--- src/rtl/misc_op_stash_pkg.sv ---
// Shared types for the misc-opcode path: opcode encoding, width and a legality helper.
// Latency: n/a (types and a pure function only).
// Backpressure: n/a.
package misc_op_stash_pkg;

   localparam int MISC_OP_W = 3;

   // A is a single code; B and C each cover two codes (low bit is don't-care).
   typedef enum logic [MISC_OP_W-1:0] {
      MISC_OP_A = 3'b000,
      MISC_OP_B = 3'b100,
      MISC_OP_C = 3'b110
   } misc_opcode_e;

   // Same wildcard patterns the decoder's casez uses: 000, 10?, 11?.
   function automatic logic misc_op_legal(input logic [MISC_OP_W-1:0] op);
      logic ok;
      casez (op)
         3'b000:  ok = 1'b1;
         3'b10?:  ok = 1'b1;
         3'b11?:  ok = 1'b1;
         default: ok = 1'b0;
      endcase
      return ok;
   endfunction

endpackage

--- src/rtl/misc_stash_ring.sv ---
// Ring buffer for buffered opcodes: storage array, read/write pointers and occupancy count.
// Latency: a write at edge N is readable at rd_dat after edge N; rd_dat is the head entry.
// Backpressure: none internally; caller must not write when full nor read when empty.
module misc_stash_ring #(
   parameter int DEPTH = 4,
   parameter int W     = 3
) (
   input  logic                     clk,
   input  logic                     rst_n,
   input  logic                     flush,
   input  logic                     wr_en,
   input  logic [W-1:0]             wr_dat,
   input  logic                     rd_en,
   output logic [W-1:0]             rd_dat,
   output logic [$clog2(DEPTH):0]   count
);

   localparam int AW = $clog2(DEPTH);
   localparam int CW = AW + 1;

   logic [W-1:0]  mem [DEPTH];
   logic [AW-1:0] wr_ptr;
   logic [AW-1:0] rd_ptr;

   // Pointers wrap naturally since DEPTH is a power of two; count is one bit wider to hold DEPTH.
   always_ff @(posedge clk or negedge rst_n) begin
      if (!rst_n) begin
         wr_ptr <= '0;
         rd_ptr <= '0;
         count  <= '0;
      end else if (flush) begin
         wr_ptr <= '0;
         rd_ptr <= '0;
         count  <= '0;
      end else begin
         if (wr_en) wr_ptr <= wr_ptr + 1'b1;
         if (rd_en) rd_ptr <= rd_ptr + 1'b1;
         count <= count + CW'(wr_en) - CW'(rd_en);
      end
   end

   // Storage is cleared on reset so the head never presents X, even before the first write.
   always_ff @(posedge clk or negedge rst_n) begin
      if (!rst_n) begin
         for (int i = 0; i < DEPTH; i++) mem[i] <= '0;
      end else if (wr_en && !flush) begin
         mem[wr_ptr] <= wr_dat;
      end
   end

   assign rd_dat = mem[rd_ptr];

endmodule

--- src/rtl/misc_op_stash.sv ---
// Opcode stash ahead of the misc decoder; optional illegal-opcode filter via MISC_STASH_ILLEGAL_CHK_EN.
// Latency: push at edge N is visible on out_valid/stash after edge N (no same-cycle bypass).
// Backpressure: in_ready drops when full (no pop-through) or during flush; stalls are counted.
module misc_op_stash
   import misc_op_stash_pkg::*;
#(
   parameter int DEPTH   = 4,
   parameter int STALL_W = 8
) (
   input  logic                     clk,
   input  logic                     rst_n,
   input  logic                     flush,
   input  logic                     in_valid,
   output logic                     in_ready,
   input  logic [MISC_OP_W-1:0]     in_op,
   output logic                     out_valid,
   input  logic                     out_ready,
   output logic [MISC_OP_W-1:0]     stash,
   output logic [$clog2(DEPTH):0]   count,
   output logic [STALL_W-1:0]       stall_cnt,
   output logic                     illegal
);

   localparam int CW = $clog2(DEPTH) + 1;
   localparam logic [STALL_W-1:0] STALL_MAX = '1;

   typedef enum logic [1:0] {EMPTY, PARTIAL, FULL} stash_state_e;

   stash_state_e           state_q, state_d;
   logic                   rdy_q;
   logic                   push_hs;
   logic                   pop;
   logic                   op_ok;
   logic                   wr_en;
   logic [MISC_OP_W-1:0]   head;

   assign in_ready  = rdy_q && (count < CW'(DEPTH)) && !flush;
   assign push_hs   = in_valid && in_ready;
   assign out_valid = (state_q != EMPTY);
   // A pop coinciding with flush is not treated as consumed.
   assign pop       = out_valid && out_ready && !flush;
   assign wr_en     = push_hs && op_ok;
   assign stash     = out_valid ? head : '0;

`ifdef MISC_STASH_ILLEGAL_CHK_EN
   assign op_ok = misc_op_legal(in_op);

   // Illegal opcodes still complete the handshake; flag them one cycle later.
   always_ff @(posedge clk or negedge rst_n) begin
      if (!rst_n) illegal <= 1'b0;
      else        illegal <= push_hs && !op_ok;
   end
`else
   assign op_ok   = 1'b1;
   assign illegal = 1'b0;
`endif

   misc_stash_ring #(
      .DEPTH (DEPTH),
      .W     (MISC_OP_W)
   ) u_ring (
      .clk    (clk),
      .rst_n  (rst_n),
      .flush  (flush),
      .wr_en  (wr_en),
      .wr_dat (in_op),
      .rd_en  (pop),
      .rd_dat (head),
      .count  (count)
   );

   // Hold in_ready low through reset and until the first edge after release.
   always_ff @(posedge clk or negedge rst_n) begin
      if (!rst_n) rdy_q <= 1'b0;
      else        rdy_q <= 1'b1;
   end

   // FSM state register.
   always_ff @(posedge clk or negedge rst_n) begin
      if (!rst_n) state_q <= EMPTY;
      else        state_q <= state_d;
   end

   // Next state tracks occupancy: empty / some / full; flush always returns to EMPTY.
   always_comb begin
      state_d = state_q;
      if (flush) begin
         state_d = EMPTY;
      end else begin
         case (state_q)
            EMPTY:   if (wr_en) state_d = PARTIAL;
            PARTIAL: begin
               if (wr_en && !pop && (count == CW'(DEPTH - 1)))
                  state_d = FULL;
               else if (pop && !wr_en && (count == CW'(1)))
                  state_d = EMPTY;
            end
            FULL:    if (pop) state_d = PARTIAL;
            default: state_d = EMPTY;
         endcase
      end
   end

   // Saturating count of cycles where the decoder holds off a valid stash.
   always_ff @(posedge clk or negedge rst_n) begin
      if (!rst_n)
         stall_cnt <= '0;
      else if (flush)
         stall_cnt <= '0;
      else if (out_valid && !out_ready && (stall_cnt != STALL_MAX))
         stall_cnt <= stall_cnt + 1'b1;
   end

endmodule

--- config.mk ---
export PLATFORM = ihp-sg13g2
export DESIGN_NAME = misc_op_stash
export DESIGN_NICKNAME = d
export VERILOG_FILES = /design/src/rtl/misc_op_stash_pkg.sv /design/src/rtl/misc_stash_ring.sv /design/src/rtl/misc_op_stash.sv
export SDC_FILE = /design/constraint.sdc
export NUM_CORES = 1
export LEC_CHECK = 0
export BUFFER_PORTS_ARGS = -buffer_cell sg13g2_buf_4
export CAP_MARGIN = 10
export CORE_MARGIN = 25
export CORE_UTILIZATION = 28
export CTS_BUF_LIST = sg13g2_buf_16
export DETAILED_ROUTE_END_ITERATION = 8
export PLACE_DENSITY = 0.56
export SYNTH_ARGS = -nofsm -noshare
export SYNTH_HDL_FRONTEND = slang
export SYNTH_SLANG_ARGS = --single-unit
--- constraint.sdc ---
create_clock -name clk -period 1.2 [get_ports clk]
set_clock_uncertainty 0.05 [all_clocks]
set_input_delay 0.12 -clock clk [delete_from_list [all_inputs] [get_ports clk]]
set_output_delay 0.12 -clock clk [all_outputs]
set_load 0.05 [all_outputs]
; ---- Yosys cells after proc, flatten, opt, wreduce, memory -nomap -nowiden
; Cells that the tools add are included.
[classes]
add_sub_neg = 5
multipliers = 0
n_div = 0
magnitude_cmp = 4
eq_ne = 8
shift = 0
mux = 20
n_bitwise = 2
reduce_logical = 23
[op_table]
columns = op, count
row1 = $mux 2, 9
row2 = $mux 8, 2
row3 = $mux 3, 5
row4 = $logic_and 1x1->1, 13
row5 = $bwmux 12, 1
row6 = $add 8x1->8 const B, 1
row7 = $ne 8x8->1 const B, 1
row8 = $reduce_bool 2->1, 4
row9 = $bmux 3 s2, 1
row10 = $demux 3 s2, 1
row11 = $ge 3x3->1 const B, 2
row12 = $ne 3x3->1 const B, 2
row13 = $not 2->3, 2
row14 = $pmux 2 s3, 1
row15 = $add 2x1->2 const B, 2
row16 = $logic_not 1->1, 4
row17 = $ne 4x4->1 const B, 1
row18 = $add 3x1->3, 1
row19 = $eq 3x1->1 const B, 1
row20 = $eq 3x2->1 const B, 1
row21 = $lt 3x1->1 const B, 1
row22 = $lt 3x3->1 const B, 1
row23 = $reduce_and 3->1, 1
row24 = $sub 3x1->3, 1
row25 = 3 further kinds, 3
[word_totals]
ff_bits = 30
latchBits = 0
mem_bits_rw = 0
rom_bits = 0
output_inout_bits = 17
wordCells = 72
n_memories = 0

; ---- Longest topological paths before layout
; Gate-level depths: netlist of the first run.
[logic_depth]
ltp_word = 11
ltp_mapped = 5
mapped_depth_nobuf = 5

; ---- Modules after synthesis
; A second synthesis of the first run with hierarchy kept.
[hier_totals]
hier_cells = 141
area_unflattened_um2 = 2841.3
[modules_own_cells]
columns = module, instances, cells_each, area_per_inst_um2, seq_area_each_um2
row1 = misc_stash_ring, 1, 69, 1700.1, 930.8
row2 = misc_op_stash, 1, 72, 1141.3, 538.9

; ---- Worst setup path after synthesis of the first run
; No wires, ideal clock.
[synth_timing]
kind = flip-flop to flip-flop
from = register stall_cnt[0]
to = register stall_cnt[6]
arrival_time_ps = 1060
required_ps = 1028
slack_ps = -31
path_stages_with_launch = 5
n_path_buf = 0
period_less_slack_ps = 1231
cell_sequence = dfrbpq_1 -> nand4_1 -> nor4_2 -> mux2_1 -> nor2b_2
[synth_between]
elab_chain_len = 3
elab_cells_between_ends = 6
cone_classes = 1 x add/sub / 1 x eq/ne / 2 x mux / 2 x reduce/logical
[synth_rtl]
columns = item, line
row1 = start: declaration, misc_op_stash.sv:20  ; output logic [STALL_W-1:0] stall_cnt,
row2 = start signal: assignment, misc_op_stash.sv:111  ; stall_cnt <= stall_cnt + 1'b1;
row3 = $add 8x1->8 / $ne 8x8->1 (equally long branches), "misc_op_stash.sv:111, misc_op_stash.sv:110"
row4 = $mux 8 / $logic_and 1x1->1 (equally long branches), misc_op_stash.sv:110  ; else if (out_valid && !out_ready && (stall_cnt != STALL_MAX))
row5 = $mux 8 / $reduce_bool 2->1 (equally long branches), n/a
; Parallel ways exist; a longest one is shown, timed or not. The select of a mux whose other input is x is not followed.
; A chain may end at the register's enable or synchronous reset.

; ---- Final worst setup path of the first run
[layout_timing]
from = register u_ring.rd_ptr[0]
to = output stash[0]
[layout_between]
elab_chain_len = 5
[layout_rtl]
columns = item, line
row1 = start: declaration, misc_stash_ring.sv:23  ; logic [AW-1:0] rd_ptr;
row2 = start signal: assignment, misc_stash_ring.sv:37  ; if (rd_en) rd_ptr <= rd_ptr + 1'b1;
row3 = $not 2->3 (implied by the code), misc_stash_ring.sv:51  ; assign rd_dat = mem[rd_ptr];
row4 = $bmux 3 s2, misc_stash_ring.sv:51
row5 = $mux 3 (implied by the code) (2 in series), misc_stash_ring.sv:51
row6 = $mux 3, misc_op_stash.sv:43  ; assign stash = out_valid ? head : '0;
row7 = end: declaration, misc_op_stash.sv:18  ; output logic [MISC_OP_W-1:0] stash,
; No other way between the ends. The select of a mux whose other input is x is not followed.

==> results_dict.tcl, run 1 <==
set metrics [dict create \
    core_area_sq_um 9810 \
    filler_cell_count 621 \
    min_period_ns 1.10 \
    dieArea_sq_um 22700 \
    synth-seq-area-share_pct 51.9 \
    detailedRoute.firstPassIterationCount 4 \
    timing.critical_path.to_type "output pin" \
    clkSlewWorstSetupHoldPaths_ns 0.02 \
    finish.net_count 196 \
    grt_setup_unrepaired "false" \
    detail_route.wl_per_cell_um 25.6 \
    initial_core_util_pct 28.9 \
    internal_power_w 0.00267 \
    number_of_warnings_issued_by_yosys 1 \
    antenna_cells_inserted 0 \
    grt_overflow 0 \
    syn_to_final_growth_pct 29.9 \
    clock.fmax_ghz 0.907 \
    highest_delay_cell_along_the_critical_path "sg13g2_dfrbpq_1" \
    final-hold-violation-count 0 \
    clk-insertion-delay-late_ns 0.16 \
    worstSetupStartpointType "flip-flop" \
    drtIter0Drc 63 \
    critical_path.n_buffers_inverters 1 \
    vdd_drop_max_mv 4.13 \
    number_of_antenna_violations_at_the_first_check_in_global_routing 0 \
    layout-drive-gt1-share_pct 24.4 \
    cp_max_fo 5 \
    worstHoldPathType "primary input to flip-flop" \
    ys_seq_elements 30 \
    grt_pass1_vias 1201 \
    numCtsBuffers 9 \
    crit_path_cell_trace "mux4_1, and2_1, buf_4" \
    postCtsSetupBuffers 0 \
    max-cap-violations 0 \
    cts_max_level 3 \
    rows 26 \
    synthesis.area_per_instance_sq_um 19.5 \
    yosysUniqueCellTypes 35 \
    cts-resized-gates 0 \
    max_fanout_violation_count 0 \
    wl_mm 4.95 \
    overall_global_routing_resource_usage_pct 3.26 \
    tightestPinTransition_ns 0.293 \
    fin_crit_sh_pct 91.9 \
    crit_type "flip-flop to output pin" \
    chipHeight_um 151 \
    sw_frac_of_total_pct 16.4 \
    antenna_violating_nets_post_route 0 \
    slew_violations 0 \
    clockRootBuffer "sg13g2_buf_16" \
    share_clk_of_total_power_pct 46.6 \
    setup_viol 0 \
    detailroute.via_count 1119 \
    critical_path.top_delay_family "flip-flops" \
    clock_sink_count 30 \
    drt_drc_violations_left 0 \
    post_layout_nonfiller_instances 193 \
    numPortBuffers 23 \
    sequential_cell_fraction_of_total_power_pct 46.7 \
    place_congestion 0.453 \
    run_status "finished, final reports clean" \
    fin_setup_tns_ns 0 \
    timing.critical_path.required_ns 1.03 \
    cts_hold_buf 0 \
    largest_net_degree_at_the_start_of_global_routing 9 \
    syn-instance-count 145 \
    postSynthNetCount 153 \
    final_core_util_pct 37.5 \
    ios 25 \
    tritoncts_clock_tree "built" \
    grt_first_pass_wirelength_mm 7.81 \
    hpwl_after_detailed_placement_mm 3.83 \
    total_switching_power_w 0.000525 \
    max-slew-margin-rel_pct 88.3 \
    pwr-share-comb_pct 6.7 \
    clock_path_buffers 2 \
    viasPerCell 5.80 \
    worst_ep_arrival_time_ns 0.93 \
    static-leakage-power_nw 408 \
    post_synthesis_cell_area_sq_um 2830 \
    cellPowerDensity_nw_per_um2 868 \
    die_w_um 151 \
    numPlacedInstances 177 \
    cp_slowest_stage_delay_ns 0.30 \
    n_tap_cell 0 \
]
==> worst reg2reg max path, delay by kind of cell (launching register included) <==
| kind | cells | stage delay (ns) |
|---|---|---|
| AND/OR/NAND/NOR | 1 | 0.17 |
| flip-flops | 1 | 0.21 |
| AO/OA/AOI/OAI | 1 | 0.28 |
| multiplexers | 2 | 0.27 |
==> power groups by stage <==
| stage | combinational, W | sequential [W] | clock, W |
|---|---|---|---|
| final | 0.000214 | 0.00149 | 0.00149 |
| after global routing | 0.000234 | 0.00150 | 0.00156 |
| after CTS | 0.000217 | 0.00149 | 0.00151 |
| after detailed placement | 0.000216 | 0.00150 | 0 |
| after global placement | 0.000216 | 0.00150 | 0 |
| after floorplan | 0.000132 | 0.00150 | 0 |
==> layer usage <==
layer	wire, um	global-route usage, %	vias to the layer above
Metal4	11	0	0
Metal5	0	0	-
Metal2	2800	8.36	485
Metal1	-	-	628
Metal3	2140	5.06	6
==> Yosys cell counts (all sizes together) <==
master	count	area, sq um
nor2	14	109
buf	4	29.0
nor3	9	118
a21oi	6	54.4
dfrbpq	30	1470
and4	1	14.5
and2	7	63.5
a21o	1	12.7
or2	2	18.1
a22oi	2	21.7
or3	1	12.7
nand2	4	32.7
tielo	1	7.26
nand3	4	36.3
nand4	1	10.9
and3	2	25.4
mux4	3	114
tiehi	1	7.26
xnor2	2	29.0
xor2	2	29.0
mux2	18	327
a221oi	3	43.5
nor2b	4	39.9
dlygate4sd1	1	14.5
nand3b	1	12.7
inv	9	49.0
nor4	4	54.4
or4	1	14.5
nand2b	3	27.2
o21ai	4	36.3
==> worst paths after layout <==
kind | slack (ns) | depth (start not counted) | to | start
hold / removal | 0.09 | 2 | state_q[1] | out_ready
setup reg to reg | 0.11 | 4 | u_ring.count[1] | state_q[0]
hold reg to reg | 0.26 | 1 | u_ring.mem[3] | u_ring.mem[3]
min in group asynchronous | 0.12 | 1 | u_ring.rd_ptr[0] | rst_n
setup / recovery | 0.1 | 3 | stash[0] | u_ring.rd_ptr[0]
max in group asynchronous | 0.69 | 2 | u_ring.mem[2] | rst_n
==> cell families (layout without fill, tap and decap cells) <==
group / count (synthesis) / after routing / synth area share, %
other cells: 2 / 2 / 0.512
mux: 21 / 21 / 15.6
buf+inv: 14 / 62 / 3.27
compound gates: 16 / 16 / 5.95
simple gates: 58 / 58 / 20.8
xor+xnor: 4 / 4 / 2.05
flops: 30 / 30 / 51.9
==> state kept, by name, indices dropped and copies added (netlist names) <==
signal,count
rdy_q,1
u_ring.count,3
state_q,2
stall_cnt,8
u_ring.rd_ptr,2
u_ring.wr_ptr,2
u_ring.mem,12
==> through the flow <==
step                      setup WS (ns)  instance area (sq um)  power (W)  hold WS [ns]
after global routing             0.0301                   3680    0.00330        0.0979
after CTS                        0.0524                   3680    0.00322        0.0899
final                            0.0971                   3680    0.00320        0.0928
after floorplan                  0.0750                   2840    0.00164         0.167
after detailed placement          0.114                   3230    0.00172         0.252
after global placement           0.0938                   3230    0.00172         0.252
==> layout make-up <==
cell class | instances | area, sq um | area share, %
clock buffers | 9 | 408 | 11.1
clock inverters | 7 | 38.1 | 1.03
inverters | 9 | 50.8 | 1.38
multi-input cells | 99 | 1260 | 34.2
flip-flops and latches | 30 | 1480 | 40.1
tie cells | 2 | 14.5 | 0.394
repair buffers | 37 | 435 | 11.8
==> placed cells by master (no fill, tap or decap), types with 4 or more instances in the layout <==
master           instances
sg13g2_buf_4            23
sg13g2_inv_1            15
sg13g2_nor3_2            5
sg13g2_buf_1            14
sg13g2_a21oi_1           6
sg13g2_nor2_1           12
sg13g2_mux2_1           18
sg13g2_nor3_1            4
sg13g2_nand3_1           4
sg13g2_dfrbpq_2          4
sg13g2_o21ai_1           4
sg13g2_dfrbpq_1         26
sg13g2_and2_1            7
sg13g2_buf_16            9
(Power assumes the default switching activity.)
==> run 2: changes to the inputs <==
BUFFER_PORTS_ARGS = -buffer_cell sg13g2_buf_2   (was -buffer_cell sg13g2_buf_4)
==> run 2 against run 1 <==
Against the previous run:
- hold slack got worse by 0.0083 ns
- final area decreased by 3.8%
- via count increased by 3.1%
- non-clock buffer count decreased by 2
- maximum frequency decreased by 3.3%
- highest routed layer unchanged
- largest cell class unchanged
- power decreased by 0.12%
- worst setup slack got worse by 0.038 ns
- critical endpoint is now stash[2]
- critical path depth unchanged
- cell count decreased by 1.0%
==> results_dict.tcl, run 2 (same netlist as run 1, synthesis figures left out) <==
set metrics [dict create \
    dpl-instance-area_sq_um 3090 \
    final_cell_area_sq_um 3540 \
    timing.critical_path.required_ns 1.03 \
    worstHoldPathType "primary input to flip-flop" \
    drt_drc_violations_left 0 \
    grt_setup_unrepaired "false" \
    clockRootBuffer "sg13g2_buf_16" \
    antenna_cells_inserted 0 \
    sequential_cell_area_sq_um 1480 \
    initial_core_util_pct 28.9 \
    setup_viol 0 \
    vdd_drop_max_mv 5.31 \
    grt_pass1_vias 1228 \
    crit_type "flip-flop to output pin" \
    die_w_um 151 \
    slew_violations 0 \
    largest_reg_flops 12 \
    chipHeight_um 151 \
    wl_mm 5.09 \
    cellPowerDensity_nw_per_um2 902 \
    place_congestion 0.443 \
    clkSlewWorstSetupHoldPaths_ns 0.02 \
    layout-drive-gt1-share_pct 24.6 \
    clock_path_buffers 2 \
    layout_commonest_cell "sg13g2_dfrbpq_1" \
    final_core_util_pct 36.1 \
    detailedRoute.firstPassIterationCount 4 \
    postCtsSetupBuffers 0 \
    drtIter0Drc 46 \
    largest_net_degree_at_the_start_of_global_routing 9 \
    syn_to_final_growth_pct 25.0 \
    grt_overflow 0 \
    max_fanout_violation_count 0 \
    fin_setup_tns_ns 0 \
    largest_register "u_ring.mem" \
    n_tap_cell 0 \
    grt_first_pass_wirelength_mm 8.04 \
    hold_ws_ns 0.0846 \
    max-cap-violations 0 \
    core_area_sq_um 9810 \
    fin_crit_sh_pct 95.1 \
    hpwl_after_detailed_placement_mm 3.81 \
    rows 26 \
    dieArea_sq_um 22700 \
    tightestPinTransition_ns 0.254 \
    finish.net_count 194 \
    clock_sink_count 30 \
    ios 25 \
    worstSetupStartpointType "flip-flop" \
    detailroute.wirelength.metal4_um 24 \
    clock.fmax_ghz 0.877 \
    viasPerCell 6.04 \
    filler_cell_count 621 \
    clk-insertion-delay-late_ns 0.16 \
    cts_max_level 3 \
    timing.critical_path.to_type "output pin" \
    number_of_antenna_violations_at_the_first_check_in_global_routing 0 \
    detail_route.wl_per_cell_um 26.6 \
    leading_cell_types_in_the_layout_fill_and_taps_excluded "sg13g2_dfrbpq_1, sg13g2_buf_2, sg13g2_mux2_1" \
    layout_top_registers "u_ring.mem x12, stall_cnt x8, u_ring.count x3" \
    numCtsBuffers 9 \
    min_period_ns 1.14 \
    final-hold-violation-count 0 \
    metal3_length_mm 2.21 \
    tritoncts_clock_tree "built" \
    cp_max_fo 5 \
    numPortBuffers 23 \
    max-slew-margin-rel_pct 89.9 \
    antenna_violating_nets_post_route 0 \
    worst_ep_arrival_time_ns 0.97 \
    detailroute.via_count 1154 \
    detail_route.wirelength.metal2_mm 2.85 \
    run_status "finished, final reports clean" \
    static-leakage-power_nw 414 \
    multi_input_area_sq_um 1260 \
    overall_global_routing_resource_usage_pct 3.30 \
]
==> run 2: cell type report <==
| class | count | area share, % |
|---|---|---|
| sequential | 30 | 41.7 |
| multi-input combinational | 99 | 35.5 |
| tie | 2 | 0.410 |
| clock inverter | 7 | 1.08 |
| clock buffer | 9 | 11.5 |
| inverter | 9 | 1.43 |
| timing repair buffer | 35 | 8.35 |
==> run 2: where the power goes <==
group | internal [W] | switching, W | total (W)
registers | 0.00146 | 0.0000322 | 0.00149
logic | 0.0000960 | 0.000109 | 0.000205
clock network | 0.00110 | 0.000394 | 0.00150
total | 0.00266 | 0.000534 | 0.00319
==> run 2: path summary, 6_finish.rpt <==
kind,startpoint,slack (ns),to,depth (start not counted)
setup / recovery,u_ring.rd_ptr[0],0.06,stash[2],3
hold / removal,out_ready,0.08,state_q[1],2
setup reg to reg,stall_cnt[1],0.15,stall_cnt[1],5
hold reg to reg,stall_cnt[0],0.26,stall_cnt[0],2
max in group asynchronous,rst_n,0.67,u_ring.count[1],2
min in group asynchronous,rst_n,0.12,u_ring.mem[6],1
==> run 2: timing repair <==
item / in CTS / in global routing
hold buffers: 0 / 0
gates resized for setup: 0 / 1
endpoints found under the hold margin: 0 / 0
setup endpoints to repair: 0 / 3
==> run 2: layer usage <==
layer   vias up  share of wire, %  GRT usage, %
Metal1      627                 -             -
Metal2      519                56          8.84
Metal3        8                43          4.86
Metal4        0              0.47             0
Metal5        -                 0             0
==> run 2: critical path, stage by stage, from the launching register on <==
cell and delay [ns]:
sg13g2_dfrbpq_1 0.30, sg13g2_mux4_1 0.28, sg13g2_and2_1 0.09, sg13g2_buf_2 0.14
==> run 2: per-stage QoR <==
step	total power (W)	std cells	setup WS (ns)
6_report	0.00319	191	0.0592
5_1_grt	0.00328	191	0.00829
4_1_cts	0.00322	191	0.0374
3_5_place_dp	0.00170	175	0.138
3_3_place_gp	0.00170	175	0.138
2_1_floorplan	0.00164	145	0.0750
==> run 3: changes to the inputs <==
CAP_MARGIN = 25   (was 10)
CTS_BUF_LIST = not set   (was sg13g2_buf_16)
==> run 3 against run 2 <==
Against the previous run:
- die area stayed put
- maximum frequency is 2.8% higher
- final area is 6.7% lower
- global-route usage hardly changed
- critical path depth stayed put
- non-clock buffer count is 4 higher
- register-to-register slack hardly changed
- sequential cell count stayed put
- critical endpoint is now stash[1]
- worst setup slack better by 0.031 ns
==> results_dict.tcl, run 3 (same netlist as run 1, synthesis figures left out) <==
set metrics [dict create \
    final-hold-violation-count 0 \
    place_congestion 0.443 \
    crit_path_cell_trace "mux4_1, and2_1, buf_2" \
    timing.reg2reg.worst_path_depth 5 \
    whs_path_depth 2 \
    core_area_sq_um 9810 \
    fin_crit_sh_pct 92.5 \
    setup_viol 0 \
    run_status "finished, final reports clean" \
    antenna_cells_inserted 0 \
    layout_top_registers "u_ring.mem x12, stall_cnt x8, u_ring.count x3" \
    cellPowerDensity_nw_per_um2 688 \
    viasPerCell 6.05 \
    largest_net_degree_at_the_start_of_global_routing 9 \
    number_of_antenna_violations_at_the_first_check_in_global_routing 0 \
    holdCritStartpoint "out_ready" \
    clockRootBuffer "sg13g2_buf_4" \
    reg2reg_to "stall_cnt[1]" \
    critical_path.top_delay_family "flip-flops" \
    largest_reg_flops 12 \
    n_tap_cell 0 \
    metal3_length_mm 2.24 \
    r2r_setup_slack_ns 0.15 \
    largest_register "u_ring.mem" \
    detailedRoute.firstPassIterationCount 4 \
    drt_drc_violations_left 0 \
    slew_violations 0 \
    static-leakage-power_nw 418 \
    worstHoldPathType "primary input to flip-flop" \
    overall_global_routing_resource_usage_pct 3.32 \
    tightestPinTransition_ns 0.251 \
    detailroute.via_count 1179 \
    grt_pass1_vias 1236 \
    antenna_violating_nets_post_route 0 \
    cp_slowest_stage_delay_ns 0.26 \
    grt_setup_unrepaired "false" \
    numCtsBuffers 9 \
    crit_type "flip-flop to output pin" \
    clock_sink_count 30 \
    min_period_ns 1.11 \
    numPlacedInstances 175 \
    max-slew-margin-rel_pct 90.0 \
    worst_ep_arrival_time_ns 0.94 \
    die_w_um 151 \
    finish.net_count 198 \
    detail_route.wl_per_cell_um 26.3 \
    final_core_util_pct 33.7 \
    fin_setup_tns_ns 0 \
    layout_commonest_cell "sg13g2_dfrbpq_1" \
    grt_first_pass_wirelength_mm 8.08 \
    timing.critical_path.required_ns 1.03 \
    chipHeight_um 151 \
    wl_mm 5.12 \
    grt_overflow 0 \
    clock.fmax_ghz 0.901 \
    max-cap-violations 0 \
    initial_core_util_pct 28.9 \
    clock_path_buffers 2 \
    hpwl_after_detailed_placement_mm 3.81 \
    detailroute.wirelength.metal4_um 35 \
    cp_max_fo 5 \
    post-layout-total-power_w 0.00227 \
    layout-drive-gt1-share_pct 24.6 \
    max_fanout_violation_count 0 \
    tritoncts_clock_tree "built" \
    drtIter0Drc 43 \
    leading_cell_types_in_the_layout_fill_and_taps_excluded "sg13g2_dfrbpq_1, sg13g2_buf_2, sg13g2_buf_1" \
    worstSetupStartpointType "flip-flop" \
    clk-insertion-delay-late_ns 0.22 \
    numPortBuffers 23 \
    dieArea_sq_um 22700 \
    rows 26 \
    cts_hold_buf 0 \
    whs_endpoint "state_q[1]" \
    syn_to_final_growth_pct 16.6 \
    post_layout_nonfiller_instances 195 \
    critical_path.n_buffers_inverters 1 \
    detail_route.wirelength.metal2_mm 2.84 \
    timing.critical_path.to_type "output pin" \
    highest_delay_cell_along_the_critical_path "sg13g2_dfrbpq_2" \
    ios 25 \
    clkSlewWorstSetupHoldPaths_ns 0.04 \
    vdd_drop_max_mv 2.92 \
    rr_startpoint "stall_cnt[3]" \
    cts_max_level 3 \
]
## run 3: cell types whose count changed in the layout (fill, tap and decap cells not counted), sizes merged
cell	previous run	this run
buf	44	53
inv	16	11
## run 3: worst register-to-register path: cells and delay by family (launching register included)
kind / cells / stage delay [ns]
and+or+nand+nor: 3 / 0.41
DFF: 1 / 0.20
muxes: 1 / 0.14
buffers and inverters: 1 / 0.13
## run 3: where the power goes
group	internal, W	total [W]	switching, W
clock	0.000326	0.000582	0.000256
sequential	0.00145	0.00149	0.0000325
combinational	0.0000978	0.000206	0.000109
## run 3: worst max path at each step
stage          depth (start not counted)              from            end  slack, ns
2_1_floorplan                          4      stall_cnt[1]   stall_cnt[6]       0.08
3_3_place_gp                           5      stall_cnt[1]   stall_cnt[1]       0.14
3_5_place_dp                           4   u_ring.count[2]  u_ring.mem[7]       0.14
4_1_cts                                4        state_q[0]       stash[0]       0.04
5_1_grt                                3  u_ring.rd_ptr[0]       stash[0]       0.03
6_report                               3  u_ring.rd_ptr[0]       stash[1]       0.09
## run 3: routing by layer
| metal | part of all wire, % | vias to the layer above | track usage (%) |
|---|---|---|---|
| Metal1 | - | 637 | - |
| Metal2 | 56 | 530 | 8.69 |
| Metal3 | 44 | 12 | 5.02 |
| Metal4 | 0.68 | 0 | 0 |
| Metal5 | 0 | - | 0 |
## run 3: metrics by stage
| stage | worst slack (ns) | cell area [sq um] | hold WS, ns |
|---|---|---|---|
| after floorplan | 0.0750 | 2840 | 0.167 |
| final | 0.0904 | 3300 | 0.0203 |
| after global routing | 0.0262 | 3300 | 0.00863 |
| after global placement | 0.138 | 3090 | 0.242 |
| after CTS | 0.0351 | 3270 | 0.00853 |
| after detailed placement | 0.138 | 3090 | 0.254 |
## run 3: final cells by class
class	count	area, sq um
multi-input cells	99	1260
repair buffers	39	325
flip-flops and latches	30	1480
tie cells	2	14.5
clock buffers	14	167
inverters	9	50.8
fillers	653	6510
clock inverters	2	10.9
## run 3: repair_timing
action | CTS | global route
gates resized for setup | 2 | 0
setup buffers | 0 | 4
pin swaps | 0 | 1
setup endpoints to repair | 3 | 3
